===== config.mk =====
export PLATFORM = ihp-sg13g2
export DESIGN_NAME = capture_readout
export DESIGN_NICKNAME = d
export VERILOG_FILES = /design/src/rtl/capture_readout.sv
export SDC_FILE = /design/constraint.sdc
export NUM_CORES = 1
export LEC_CHECK = 0
export ABC_AREA = 1
export ABC_CLOCK_PERIOD_IN_PS = 2000
export BUFFER_PORTS_ARGS = -buffer_cell sg13g2_buf_2
export CELL_PAD_IN_SITES_DETAIL_PLACEMENT = 1
export CELL_PAD_IN_SITES_GLOBAL_PLACEMENT = 1
export CORE_MARGIN = 20
export CORE_UTILIZATION = 25
export DETAILED_ROUTE_END_ITERATION = 7
export PLACE_DENSITY = 0.61
export SLEW_MARGIN = 20
export SYNTH_ARGS = -nofsm -noshare
export SYNTH_HDL_FRONTEND = slang
export SYNTH_SLANG_ARGS = --single-unit
export TNS_END_PERCENT = 1

===== constraint.sdc =====
create_clock -name clk -period 2 [get_ports clk]
set_input_delay 0.1 -clock clk [delete_from_list [all_inputs] [get_ports clk]]
set_output_delay 0.1 -clock clk [all_outputs]
set_load 0.03 [all_outputs]

===== src/rtl/capture_readout.sv =====
// rtl/capture_readout.sv - walks the capture RAM from a start address and streams samples to the UART byte interface
module capture_readout #(
    parameter int                    ADDR_WIDTH  = 16,
    parameter int                    DATA_WIDTH  = 8,
    parameter int                    RAM_LATENCY = 1,
    parameter bit                    HEADER_EN   = 1'b1,
    parameter logic [DATA_WIDTH-1:0] HEADER      = 8'hA5
) (
    input  logic                  clk,
    input  logic                  reset,
    input  logic                  start,
    input  logic [ADDR_WIDTH-1:0] start_addr,
    input  logic [ADDR_WIDTH-1:0] count,
    input  logic                  abort,
    output logic                  ram_en,
    output logic [ADDR_WIDTH-1:0] ram_addr,
    input  logic [DATA_WIDTH-1:0] ram_dout,
    output logic [DATA_WIDTH-1:0] tx_data,
    output logic                  tx_valid,
    input  logic                  tx_ready,
    output logic                  busy,
    output logic                  done
);

    localparam logic [2:0] S_IDLE = 3'd0;
    localparam logic [2:0] S_HDR  = 3'd1;
    localparam logic [2:0] S_READ = 3'd2;
    localparam logic [2:0] S_WAIT = 3'd3;
    localparam logic [2:0] S_SEND = 3'd4;
    localparam logic [2:0] S_FIN  = 3'd5;

    localparam logic [1:0]            WAIT_LAST = 2'(RAM_LATENCY - 1);
    localparam logic [ADDR_WIDTH-1:0] ONE       = {{(ADDR_WIDTH-1){1'b0}}, 1'b1};

    logic [2:0]            state;
    logic [ADDR_WIDTH-1:0] addr;
    logic [ADDR_WIDTH-1:0] remaining;
    logic [1:0]            wait_cnt;

    // Every control output is a pure decode of the registered state, so reset
    // and abort clear them on the very next edge with no extra bookkeeping.
    assign ram_en   = (state == S_READ);
    assign ram_addr = addr;
    assign tx_valid = (state == S_HDR) || (state == S_SEND);
    assign busy     = (state != S_IDLE);
    assign done     = (state == S_FIN);

    always_ff @(posedge clk) begin
        if (reset) begin
            state     <= S_IDLE;
            addr      <= '0;
            remaining <= '0;
            wait_cnt  <= '0;
            tx_data   <= '0;
        end else if (abort && (state != S_IDLE)) begin
            state <= S_IDLE;
            // A byte handshaken in the abort cycle still counts as delivered.
            if ((state == S_SEND) && tx_ready) begin
                addr      <= addr + ONE;
                remaining <= remaining - ONE;
            end
        end else begin
            case (state)
                S_IDLE: begin
                    if (start) begin
                        addr      <= start_addr;
                        remaining <= count;
                        if (HEADER_EN) begin
                            tx_data <= HEADER;
                            state   <= S_HDR;
                        end else if (count != '0) begin
                            state <= S_READ;
                        end else begin
                            state <= S_FIN;
                        end
                    end
                end
                S_HDR: begin
                    if (tx_ready) begin
                        state <= (remaining != '0) ? S_READ : S_FIN;
                    end
                end
                S_READ: begin
                    wait_cnt <= '0;
                    state    <= S_WAIT;
                end
                S_WAIT: begin
                    if (wait_cnt == WAIT_LAST) begin
                        tx_data <= ram_dout;
                        state   <= S_SEND;
                    end else begin
                        wait_cnt <= wait_cnt + 2'd1;
                    end
                end
                S_SEND: begin
                    if (tx_ready) begin
                        addr      <= addr + ONE;
                        remaining <= remaining - ONE;
                        state     <= (remaining == ONE) ? S_FIN : S_READ;
                    end
                end
                S_FIN: begin
                    state <= S_IDLE;
                end
                default: begin
                    state <= S_IDLE;
                end
            endcase
        end
    end

endmodule


==> summary.md, run 1 <==
### Route
* 12200 um — drt total wl
* 2670 — vias after detailed routing
* 5.35 — routed via count divided by cell count
* 0 — remaining number of nets flagged by the antenna check after routing
* 24.3 um — routed length per instance
* 0 — drc violations
* 84 — initial drt markers
* 4 — First-pass DRT Iterations

### Clock network
* 0.18 ns — clock network latency to the later pin of the worst-skew pair
* 9 — number of buffers created by CTS
* 0.03 ns — CTS clk-pin slew, worst paths
* sg13g2_buf_8 — clock root buffer
* 0 — number of gates resized after cts
* 0 — Post-CTS Setup Repair Bufs
* 0 — Hold Buf Count CTS
* done — TritonCTS clock tree
* 45 — clock sinks
* 3 — H-tree lvl count
* 2 — CTS max path bufs

### Global route
* 0 — overall overflow remaining after global route
* 0 — number of antenna violations at the first check in global routing
* 19400 um — global-route wire length before repair
* 3019 — via count of the first global-routing pass
* 9 — largest net degree at the start of global routing
* 0.0512 — Total GRT Usage

### Timing
* 0.858 — worst slew margin relative to its limit
* 0.312 ns — fin worst setup slack
* 0 — Final Hold Violating Endpoints
* 0 — total of endpoints with negative setup slack in the final report
* 1.69 ns — Period minus WS final
* false — unrepaired setup endpoints after global routing
* 0 — total count of max-transition violations in the final report
* 0.103 ns — Min Hold Slack
* 0.00319 ns — clock skew
* 0.355 ns — transition time at the pin with the least slew margin
* 0 ns — total negative slack
* 0 — number of max-fanout violations in the final report
* 0.593 GHz — maximum achievable frequency
* 0.844 — fraction of the cycle the final worst path needs

### Synth
* 30 — count of cell types in the netlist
* 1 — count of warnings emitted by yosys
* 0.441 — Synth top area share
* 5000 um2 — post-synthesis instance area
* sg13g2_dfrbpq_1 — cell type with the largest total area after synthesis
* 45 — number of storage elements in the synthesis netlist
* 363 — number of instances in the synthesized netlist
* 58 x sg13g2_o21ai_1, 45 x sg13g2_dfrbpq_1, 44 x sg13g2_inv_1, 39 x sg13g2_a21oi_1, 38 x sg13g2_nand2_1 — top cells by instance count after synthesis
* 13.8 um2 — syn avg cell area
* sg13g2_dfrbpq_1 44%, sg13g2_o21ai_1 11%, sg13g2_a21oi_1 7.1%, sg13g2_nand2_1 5.5%, sg13g2_inv_1 4.8% — dominant cells by area after synthesis
* sg13g2_o21ai_1 — most numerous cell in the Yosys netlist
* 0.441 — part of the Yosys area used for sequential elements
* sg13g2_dfrbpq_1 — most used flip-flop cell after synthesis

### Die
* 0 — well tap count
* 19200 um2 — placeable core region
* 36 — Placement Rows
* 73 — num ports
* 181 um — die height
* 0.260 — Starting Density
* 181 um — die width
* 32900 um2 — Die Area

### Placed design
* 10100 um — final HPWL from detailed placement
* 72 — number of input and output port buffers inserted
* 0.289 ns — Setup Slack @ Placement
* 0.504 — weighted congestion at the end of routability-driven global placement
* 5970 um2 — Post-Place Cell Area

### Finish
* 6200 um2 — post-route cell area
* 2200 um2 — area used by sequential logic in the layout
* 0 — number of diodes
* 0.188 — fraction of final layout cells sized beyond drive strength 1
* 543 — layout net count
* 2350 um2 — area occupied by multi-input gates
* 23.9% — P&R area growth vs syn
* 1460 — fill cell instance count of the final layout

### Hold path
* ram_addr[5] — Hold Path Sink
* reset — Min-Delay Startpoint
* primary input to register — worst min path class
* 2 — worst hold path cell count

### Setup path
* 5 — maximum fanout along the worst path
* 1.74 ns — CP Data Arrival Time
* 0.31 ns — setup slack of the worst register-to-register path
* ram_addr[0] — origin of the critical flop-to-flop path
* register — element type at the critical path start
* register to register — worst setup path category
* register — Setup crit end kind
* 11 — cell depth of the worst flop-to-flop path
* ram_addr[15] — capture point of the worst reg-to-reg path
* 2.06 ns — CP Data Required Time

### Power and ir drop
* 766 nW/um2 — power density relative to cell area
* 788 nW — leak pwr
* 9.10 mV — Max VDD drop

### Run
* 0 — count of maximum capacitance violations

### Status
* finished, final reports clean — run status

## registers in the layout, indices dropped and copies added (netlist names)
| name | count |
|---|---|
| ram_addr | 16 |
| remaining | 16 |
| tx_data | 8 |
| state | 3 |
| wait_cnt | 2 |
## area by class of cell
cell class / count / area share
multi-input combinational: 255 / 0.379
sequential: 45 / 0.356
timing repair buffer: 96 / 0.134
tie: 45 / 0.0527
inverter: 46 / 0.0416
clock buffer: 9 / 0.0343
clock inverter: 3 / 0.00264
## per-layer routing
| layer | track usage | routed length, um |
|---|---|---|
| Metal2 | 0.128 | 6870 |
| Metal3 | 0.0821 | 5240 |
| Metal4 | 0 | 36 |
| Metal5 | 0 | 0 |
## layout by cell type, fill, tap and decap left out, types with 4 or more instances in the layout
| cell | instances |
|---|---|
| sg13g2_buf_1 | 23 |
| sg13g2_buf_8 | 9 |
| sg13g2_nor2_1 | 32 |
| sg13g2_tiehi | 45 |
| sg13g2_a21o_1 | 14 |
| sg13g2_nor3_2 | 4 |
| sg13g2_buf_2 | 73 |
| sg13g2_a21oi_1 | 39 |
| sg13g2_a221oi_1 | 5 |
| sg13g2_nor3_1 | 19 |
| sg13g2_dfrbpq_1 | 45 |
| sg13g2_nand2b_1 | 12 |
| sg13g2_nand2_1 | 38 |
| sg13g2_o21ai_1 | 58 |
| sg13g2_inv_1 | 47 |
| sg13g2_nand3_1 | 13 |
## stage by stage
stage / power (mW) / utilization / cells
6_report: 4.74 / 0.323 / 499
4_1_cts: 4.82 / 0.323 / 499
5_1_grt: 5.15 / 0.323 / 499
2_1_floorplan: 3.54 / - / 407
3_3_place_gp: 4.16 / 0.311 / 487
3_5_place_dp: 4.22 / 0.311 / 487
## cell families after synthesis
family,after synthesis,share of synthesized area
other,1,0.00145
XOR/XNOR,6,0.0174
AO/OA/AOI/OAI,117,0.229
AND/OR/NAND/NOR,132,0.224
buffers and inverters,62,0.0878
flip-flops,45,0.441
## power breakdown
| group | switching, mW | total (mW) | internal (mW) |
|---|---|---|---|
| clock network | 0.244 | 0.580 | 0.335 |
| logic | 1.48 | 2.22 | 0.743 |
| registers | 0.191 | 1.94 | 1.75 |
| total | 1.91 | 4.74 | 2.83 |
## worst max-delay path, stage by stage (launching register included)
cell	delay, ns
sg13g2_dfrbpq_1	0.22
sg13g2_nand2_2	0.09
sg13g2_nor3_2	0.11
sg13g2_nand4_1	0.25
sg13g2_nor3_2	0.19
sg13g2_nand4_1	0.23
sg13g2_nor3_2	0.18
sg13g2_nand2_1	0.08
sg13g2_nand2_1	0.04
sg13g2_nand3_1	0.07
sg13g2_nand2_1	0.06
sg13g2_a21oi_2	0.05
## how the worst max path moves through the flow
stage	from	to	depth (start not counted)
finish	ram_addr[0]	ram_addr[15]	11
global route	remaining[0]	remaining[10]	11
CTS	ram_addr[0]	ram_addr[15]	11
detailed placement	ram_addr[0]	ram_addr[15]	11
global placement	ram_addr[0]	ram_addr[15]	10
floorplan	ram_addr[0]	ram_addr[15]	11
No activity file was read; power rests on OpenSTA's default activity.
==> run 2, diff against run 1 <==
--- a/config.mk
+++ b/config.mk
@@ -5,15 +5,15 @@
 export SDC_FILE = /design/constraint.sdc
 export NUM_CORES = 1
 export LEC_CHECK = 0
-export ABC_AREA = 1
-export ABC_CLOCK_PERIOD_IN_PS = 2000
+export ABC_AREA = 0
+export ABC_CLOCK_PERIOD_IN_PS = 1600
 export BUFFER_PORTS_ARGS = -buffer_cell sg13g2_buf_2
 export CELL_PAD_IN_SITES_DETAIL_PLACEMENT = 1
 export CELL_PAD_IN_SITES_GLOBAL_PLACEMENT = 1
 export CORE_MARGIN = 20
 export CORE_UTILIZATION = 25
 export DETAILED_ROUTE_END_ITERATION = 7
-export PLACE_DENSITY = 0.61
+export PLACE_DENSITY = 0.6
 export SLEW_MARGIN = 20
 export SYNTH_ARGS = -nofsm -noshare
 export SYNTH_HDL_FRONTEND = slang
==> constraint.sdc (replaced) <==
create_clock -name clk -period 1.6 [get_ports clk]
set_input_delay 0.08 -clock clk [delete_from_list [all_inputs] [get_ports clk]]
set_output_delay 0.08 -clock clk [all_outputs]
set_load 0.03 [all_outputs]
==> run 2 against run 1 <==
  * Sequential cell count stayed put
  * Synthesized cell count is 1.4% higher
  * Critical path depth is 5 lower
  * Hold slack worse by 0.028 ns
  * Register-to-register slack worse by 0.15 ns
  * Die area is 5.2% higher
  * Combinational power hardly changed
  * Sequential share of layout area is 2.4 points lower
  * Global-route usage is 0.55 points higher
  * Critical endpoint is now remaining[9]
  * Non-clock buffer count is 19 higher
==> summary.md, run 2 <==
### Setup path
* remaining[0] — origin of the critical flop-to-flop path
* 0.32 ns — critical path's largest stage delay, +0.07 ns
* register — element type at the critical path start
* 0.16 ns — setup slack of the worst register-to-register path, -0.15 ns
* 8 — maximum fanout along the worst path, +3
* sg13g2_or4_1 — slowest cell on the critical path
* 6 — cell depth of the worst flop-to-flop path, -5
* 1.49 ns — CP Data Arrival Time, -0.25 ns
* remaining[0] — critical path launch point
* or4_1 > nor3_2 > buf_1 > a21oi_1 > o21ai_1 > a21oi_1 — cell breakdown of the critical path
* register — Setup crit end kind
* 1.65 ns — CP Data Required Time, -0.41 ns
* sg13g2_a21oi_1 — most numerous cell on the critical path
* register to register — worst setup path category

### Route
* 3086 — vias after detailed routing, +16%
* 14400 um — drt total wl, +19%
* 4 — First-pass DRT Iterations, unchanged
* 0 — drc violations, unchanged
* 28.2 um — routed length per instance, +16%
* 6.03 — routed via count divided by cell count, +13%
* 100 — initial drt markers, +19%
* 0 — remaining number of nets flagged by the antenna check after routing, unchanged

### Clock network
* 0 — Hold Buf Count CTS, unchanged
* sg13g2_buf_8 — clock root buffer
* 3 — H-tree lvl count, unchanged
* 45 — clock sinks, unchanged
* done — TritonCTS clock tree
* 0.03 ns — CTS clk-pin slew, worst paths, about the same
* 9 — number of buffers created by CTS, unchanged
* 2 — CTS max path bufs, unchanged
* 0 — Post-CTS Setup Repair Bufs, unchanged
* 0.18 ns — clock network latency to the later pin of the worst-skew pair, about the same
* 0 — number of gates resized after cts, unchanged

### Placed design
* 72 — number of input and output port buffers inserted, unchanged
* 6410 um2 — Post-Place Cell Area, +7.4%
* 0.479 — weighted congestion at the end of routability-driven global placement, -5.0%
* 11500 um — final HPWL from detailed placement, +14%

### Synth
* sg13g2_dfrbpq_1 41%, sg13g2_o21ai_1 5.6%, sg13g2_nor2_1 4.9%, sg13g2_a22oi_1 4.5%, sg13g2_a21oi_1 4.4% — dominant cells by area after synthesis
* 0.413 — Synth top area share, -0.0277
* 45 — number of storage elements in the synthesis netlist, unchanged
* sg13g2_dfrbpq_1 — most numerous cell in the Yosys netlist
* 30 — count of cell types in the netlist, unchanged
* 14.5 um2 — syn avg cell area, +5.3%
* sg13g2_dfrbpq_1 — cell type with the largest total area after synthesis
* 5340 um2 — post-synthesis instance area, +6.7%
* sg13g2_dfrbpq_1 — most used flip-flop cell after synthesis
* 45 x sg13g2_dfrbpq_1, 36 x sg13g2_nor2_1, 33 x sg13g2_o21ai_1, 31 x sg13g2_nand2_1, 26 x sg13g2_a21oi_1 — top cells by instance count after synthesis
* 0.413 — part of the Yosys area used for sequential elements, -0.0277
* 368 — number of instances in the synthesized netlist, +1.4%
* 1 — count of warnings emitted by yosys, unchanged

### Finish
* 556 — layout net count, +2.4%
* 6640 um2 — post-route cell area, +7.1%
* 75 x sg13g2_buf_2, 45 x sg13g2_dfrbpq_1, 45 x sg13g2_tiehi, 39 x sg13g2_buf_1, 36 x sg13g2_nor2_1 — commonest cells after routing, fill and taps aside
* sg13g2_buf_2 — most common cell after layout, fill and taps aside
* 0 — number of diodes, unchanged
* 0.178 — fraction of final layout cells sized beyond drive strength 1, -0.0106
* 24.4% — P&R area growth vs syn

### Die
* 34600 um2 — Die Area, +5.2%
* 186 um — die width, +2.6%
* 0 — well tap count, unchanged
* 37 — Placement Rows, +2.8%
* 73 — num ports, unchanged
* 20400 um2 — placeable core region, +6.3%
* 0.261 — Starting Density, +0.00108
* 186 um — die height, +2.6%

### Power and ir drop
* 834 nW — leak pwr, +5.9%
* 1.94 mW — Net Switching, +1.7%
* 3.23 mW — design internal power, +14%
* 0.376 — sw frac, -0.0277
* 780 nW/um2 — power density relative to cell area, +1.9%
* 0.424 — part of the power in registers, +0.015
* 0.435 — Combinational Power Share, -0.033
* 11.0 mV — Max VDD drop, +21%
* 0.142 — clock share of power, +0.020

### Timing
* 0.00235 ns — clock skew, -0.000846 ns
* 0.331 ns — transition time at the pin with the least slew margin, -0.0243 ns
* 0 — total of endpoints with negative setup slack in the final report, unchanged
* 0.693 GHz — maximum achievable frequency, +17%
* 0.901 — fraction of the cycle the final worst path needs, +0.0577
* 1.44 ns — Period minus WS final, -0.245 ns
* 0.868 — worst slew margin relative to its limit, +0.00968
* false — unrepaired setup endpoints after global routing
* 0 — number of max-fanout violations in the final report, unchanged
* 0 — total count of max-transition violations in the final report, unchanged
* 0 — Final Hold Violating Endpoints, unchanged
* 0 ns — total negative slack, unchanged

### Global route
* 0.0567 — Total GRT Usage, +0.00545
* 3328 — via count of the first global-routing pass, +10%
* 22300 um — global-route wire length before repair, +15%
* 9 — largest net degree at the start of global routing, unchanged
* 0 — number of antenna violations at the first check in global routing, unchanged
* 0 — overall overflow remaining after global route, unchanged

### Status
* finished, final reports clean — run status

### Hold path
* reset — Min-Delay Startpoint
* primary input to register — worst min path class
* 2 — worst hold path cell count, unchanged

### Run
* 0 — count of maximum capacitance violations, unchanged

[run 2: cell count changes after synthesis, sizes merged, moves of 7 or more]
cell    delta
nand3b     +7
nor4      +10
nand2      -9
o21ai     -25
mux2      +12
inv       -34
a21oi     -13
a22oi     +22
buf       +12
[run 2: worst paths after layout]
kind | to
worst max-delay path | remaining[9]
worst min-delay path | ram_addr[14]
worst max register to register | remaining[9]
worst min register to register | tx_data[4]
[run 2: layout make-up]
cell class	count	area (um2)
multi-input cells	283	2830
flip-flops and latches	45	2200
inverters	12	65.3
clock buffers	9	212
clock inverters	3	16.3
fillers	1560	13800
tie cells	45	327
repair buffers	115	987
[run 2: power by group through the flow]
stage               Combinational, mW  Sequential (mW)  Clock [mW]
floorplan                        1.45             2.26           0
global placement                 2.22             2.20           0
detailed placement               2.23             2.21           0
CTS                              2.25             2.20       0.763
global route                     2.48             2.23       0.807
finish                           2.25             2.19       0.733
[run 2: critical path: cells and delay by family (launching register included)]
family                 cells  cell delay, ns
AOI/OAI and AO/OA          3            0.30
and+or+nand+nor            2            0.59
buffers and inverters      1            0.19
DFF                        1            0.24
[run 2: layer usage]
| layer | wire [um] | track usage | part of all wire |
|---|---|---|---|
| Metal5 | 0 | 0 | 0 |
| Metal4 | 90 | 0 | 0.0062 |
| Metal3 | 6300 | 0.0892 | 0.44 |
| Metal2 | 8040 | 0.144 | 0.56 |
[run 2: kinds of logic after synthesis]
group / Yosys count / synth area share
AO/OA/AOI/OAI: 99 / 0.191
buffers and inverters: 39 / 0.0561
flip-flops: 45 / 0.413
multiplexers: 12 / 0.0408
other: 1 / 0.00136
AND/OR/NAND/NOR: 172 / 0.297
[run 2: per-stage QoR]
stage	total power [mW]	setup WS (ns)	hold slack (ns)	instances	util
floorplan	3.71	0.357	0.186	412	-
global placement	4.42	0.213	0.246	500	0.314
detailed placement	4.44	0.209	0.263	500	0.314
CTS	5.21	0.184	0.0704	512	0.325
global route	5.52	0.0719	0.0774	512	0.325
finish	5.18	0.158	0.0745	512	0.325
==> run 3, diff against run 2 <==
--- a/config.mk
+++ b/config.mk
@@ -9,11 +9,11 @@
 export ABC_CLOCK_PERIOD_IN_PS = 1600
 export BUFFER_PORTS_ARGS = -buffer_cell sg13g2_buf_2
 export CELL_PAD_IN_SITES_DETAIL_PLACEMENT = 1
-export CELL_PAD_IN_SITES_GLOBAL_PLACEMENT = 1
+export CELL_PAD_IN_SITES_GLOBAL_PLACEMENT = 2
 export CORE_MARGIN = 20
 export CORE_UTILIZATION = 25
 export DETAILED_ROUTE_END_ITERATION = 7
-export PLACE_DENSITY = 0.6
+export PLACE_DENSITY = 0.7
 export SLEW_MARGIN = 20
 export SYNTH_ARGS = -nofsm -noshare
 export SYNTH_HDL_FRONTEND = slang
==> run 3 against run 2 <==
  * Via count shrank 2.1%
  * Critical path type unchanged
  * Maximum frequency rose by 4.1%
  * Critical path depth unchanged
  * Combinational power about the same
  * Global-route usage increased by 0.092 points
  * Sequential share of layout area is the same
  * Sequential cell count did not move
==> summary.md, run 3 (synthesis gave the netlist of run 2 again) <==
### Timing
* 0 — number of max-fanout violations in the final report, unchanged
* 0 — Final Hold Violating Endpoints, unchanged
* 0.866 — fraction of the cycle the final worst path needs, -0.0352
* 0 — total of endpoints with negative setup slack in the final report, unchanged
* 0 — total count of max-transition violations in the final report, unchanged
* 0.856 — worst slew margin relative to its limit, -0.0119
* 0 ns — total negative slack, unchanged
* 0.361 ns — transition time at the pin with the least slew margin, +0.0298 ns
* 1.39 ns — Period minus WS final, -0.0562 ns
* 0.721 GHz — maximum achievable frequency, +4.1%
* false — unrepaired setup endpoints after global routing
* 0.0684 ns — Min Hold Slack, -0.00605 ns
* 0.00355 ns — clock skew, +0.00121 ns

### Status
* finished, final reports clean — run status

### Die
* 20400 um2 — placeable core region, unchanged
* 186 um — die height, unchanged
* 0.261 — Starting Density, unchanged
* 186 um — die width, unchanged
* 73 — num ports, unchanged
* 34600 um2 — Die Area, unchanged
* 0 — well tap count, unchanged
* 37 — Placement Rows, unchanged

### Global route
* 3223 — via count of the first global-routing pass, -3.2%
* 0 — overall overflow remaining after global route, unchanged
* 9 — largest net degree at the start of global routing, unchanged
* 22200 um — global-route wire length before repair, -0.58%
* 0.0576 — Total GRT Usage, +0.000918
* 0 — number of antenna violations at the first check in global routing, unchanged

### Setup path
* remaining[11] — capture point of the worst path
* 0.21 ns — setup slack of the worst register-to-register path, +0.06 ns
* 1.44 ns — CP Data Arrival Time, -0.05 ns
* 1.65 ns — CP Data Required Time, about the same
* 8 — maximum fanout along the worst path, unchanged
* register — element type at the critical path start
* remaining[0] — origin of the critical flop-to-flop path
* register — Setup crit end kind
* remaining[0] — critical path launch point
* register to register — worst setup path category
* remaining[11] — capture point of the worst reg-to-reg path
* 6 — cell depth of the worst flop-to-flop path, unchanged

### Run
* 0 — count of maximum capacitance violations, unchanged

### Finish
* 0.187 — fraction of final layout cells sized beyond drive strength 1, +0.00891
* sg13g2_buf_2 — most common cell after layout, fill and taps aside
* 509 — Layout Cells excl Fill, -0.59%
* 6640 um2 — post-route cell area, unchanged
* 553 — layout net count, -0.54%
* 0 — number of diodes, unchanged
* 78 x sg13g2_buf_2, 45 x sg13g2_dfrbpq_1, 45 x sg13g2_tiehi, 36 x sg13g2_nor2_1, 33 x sg13g2_o21ai_1 — commonest cells after routing, fill and taps aside
* 24.4% — P&R area growth vs syn, unchanged

### Clock network
* 2 — CTS max path bufs, unchanged
* 45 — clock sinks, unchanged
* 0 — Hold Buf Count CTS, unchanged
* done — TritonCTS clock tree
* 0.18 ns — clock network latency to the later pin of the worst-skew pair, about the same
* 0 — number of gates resized after cts, unchanged
* 3 — H-tree lvl count, unchanged
* 0.03 ns — CTS clk-pin slew, worst paths, about the same
* 0 — Post-CTS Setup Repair Bufs, unchanged
* 9 — number of buffers created by CTS, unchanged
* sg13g2_buf_8 — clock root buffer

### Power and ir drop
* 786 nW/um2 — power density relative to cell area, +0.69%
* 8.27 mV — Max VDD drop, -25%
* 839 nW — leak pwr, +0.62%

### Route
* 4 — First-pass DRT Iterations, unchanged
* 5.93 — routed via count divided by cell count, -1.6%
* 0 — remaining number of nets flagged by the antenna check after routing, unchanged
* 14600 um — drt total wl, +1.3%
* 28.7 um — routed length per instance, +1.9%
* 129 — initial drt markers, +29%
* 0 — drc violations, unchanged
* 3020 — vias after detailed routing, -2.1%

### Hold path
* primary input to register — worst min path class

### Placed design
* 497 — count of placed standard cells including taps, -0.60%
* 6410 um2 — Post-Place Cell Area, unchanged
* 72 — number of input and output port buffers inserted, unchanged
* 11800 um — final HPWL from detailed placement, +2.0%
* 0.482 — weighted congestion at the end of routability-driven global placement, +0.61%

run 3: cell types whose count changed in the layout (fill, tap and decap cells not counted), sizes merged:
cell / delta
buf: -3
run 3: per-layer routing:
metal | wire (um) | global-route usage | vias to the layer above
Metal5 | 0 | 0 | -
Metal4 | 154 | 0 | 0
Metal3 | 6320 | 0.0894 | 36
Metal2 | 8140 | 0.147 | 1378
Metal1 | - | - | 1606
run 3: worst min path at each step:
stage	from	to	cells past startpoint
floorplan	start_addr[0]	ram_addr[0]	2
global placement	count[0]	remaining[0]	3
detailed placement	count[0]	remaining[0]	3
CTS	count[0]	remaining[0]	3
global route	count[0]	remaining[0]	3
finish	count[0]	remaining[0]	3
run 3: where the power goes:
part | total, mW | internal, mW | switching (mW)
Clock | 0.743 | 0.420 | 0.322
Sequential | 2.19 | 1.95 | 0.237
Combinational | 2.28 | 0.880 | 1.40
Total | 5.21 | 3.25 | 1.96
run 3: cell type report:
class / count / area, um2
fill: 1535 / 13800
multi-input combinational: 283 / 2830
sequential: 45 / 2200
timing repair buffer: 112 / 987
tie: 45 / 327
clock buffer: 9 / 212
inverter: 12 / 65.3
clock inverter: 3 / 16.3
run 3: through the flow:
| stage | setup slack [ns] | power (mW) | utilization |
|---|---|---|---|
| floorplan | 0.357 | 3.71 | - |
| global placement | 0.247 | 4.45 | 0.314 |
| detailed placement | 0.208 | 4.50 | 0.314 |
| CTS | 0.184 | 5.26 | 0.325 |
| global route | 0.0537 | 5.56 | 0.325 |
| finish | 0.214 | 5.21 | 0.325 |
run 3: worst max-delay path: stages, from the launching register on:
cell	delay [ns]
sg13g2_dfrbpq_1	0.23
sg13g2_or4_1	0.33
sg13g2_nor3_2	0.25
sg13g2_buf_1	0.18
sg13g2_a21o_1	0.13
sg13g2_a21oi_1	0.07
sg13g2_nor2b_1	0.07
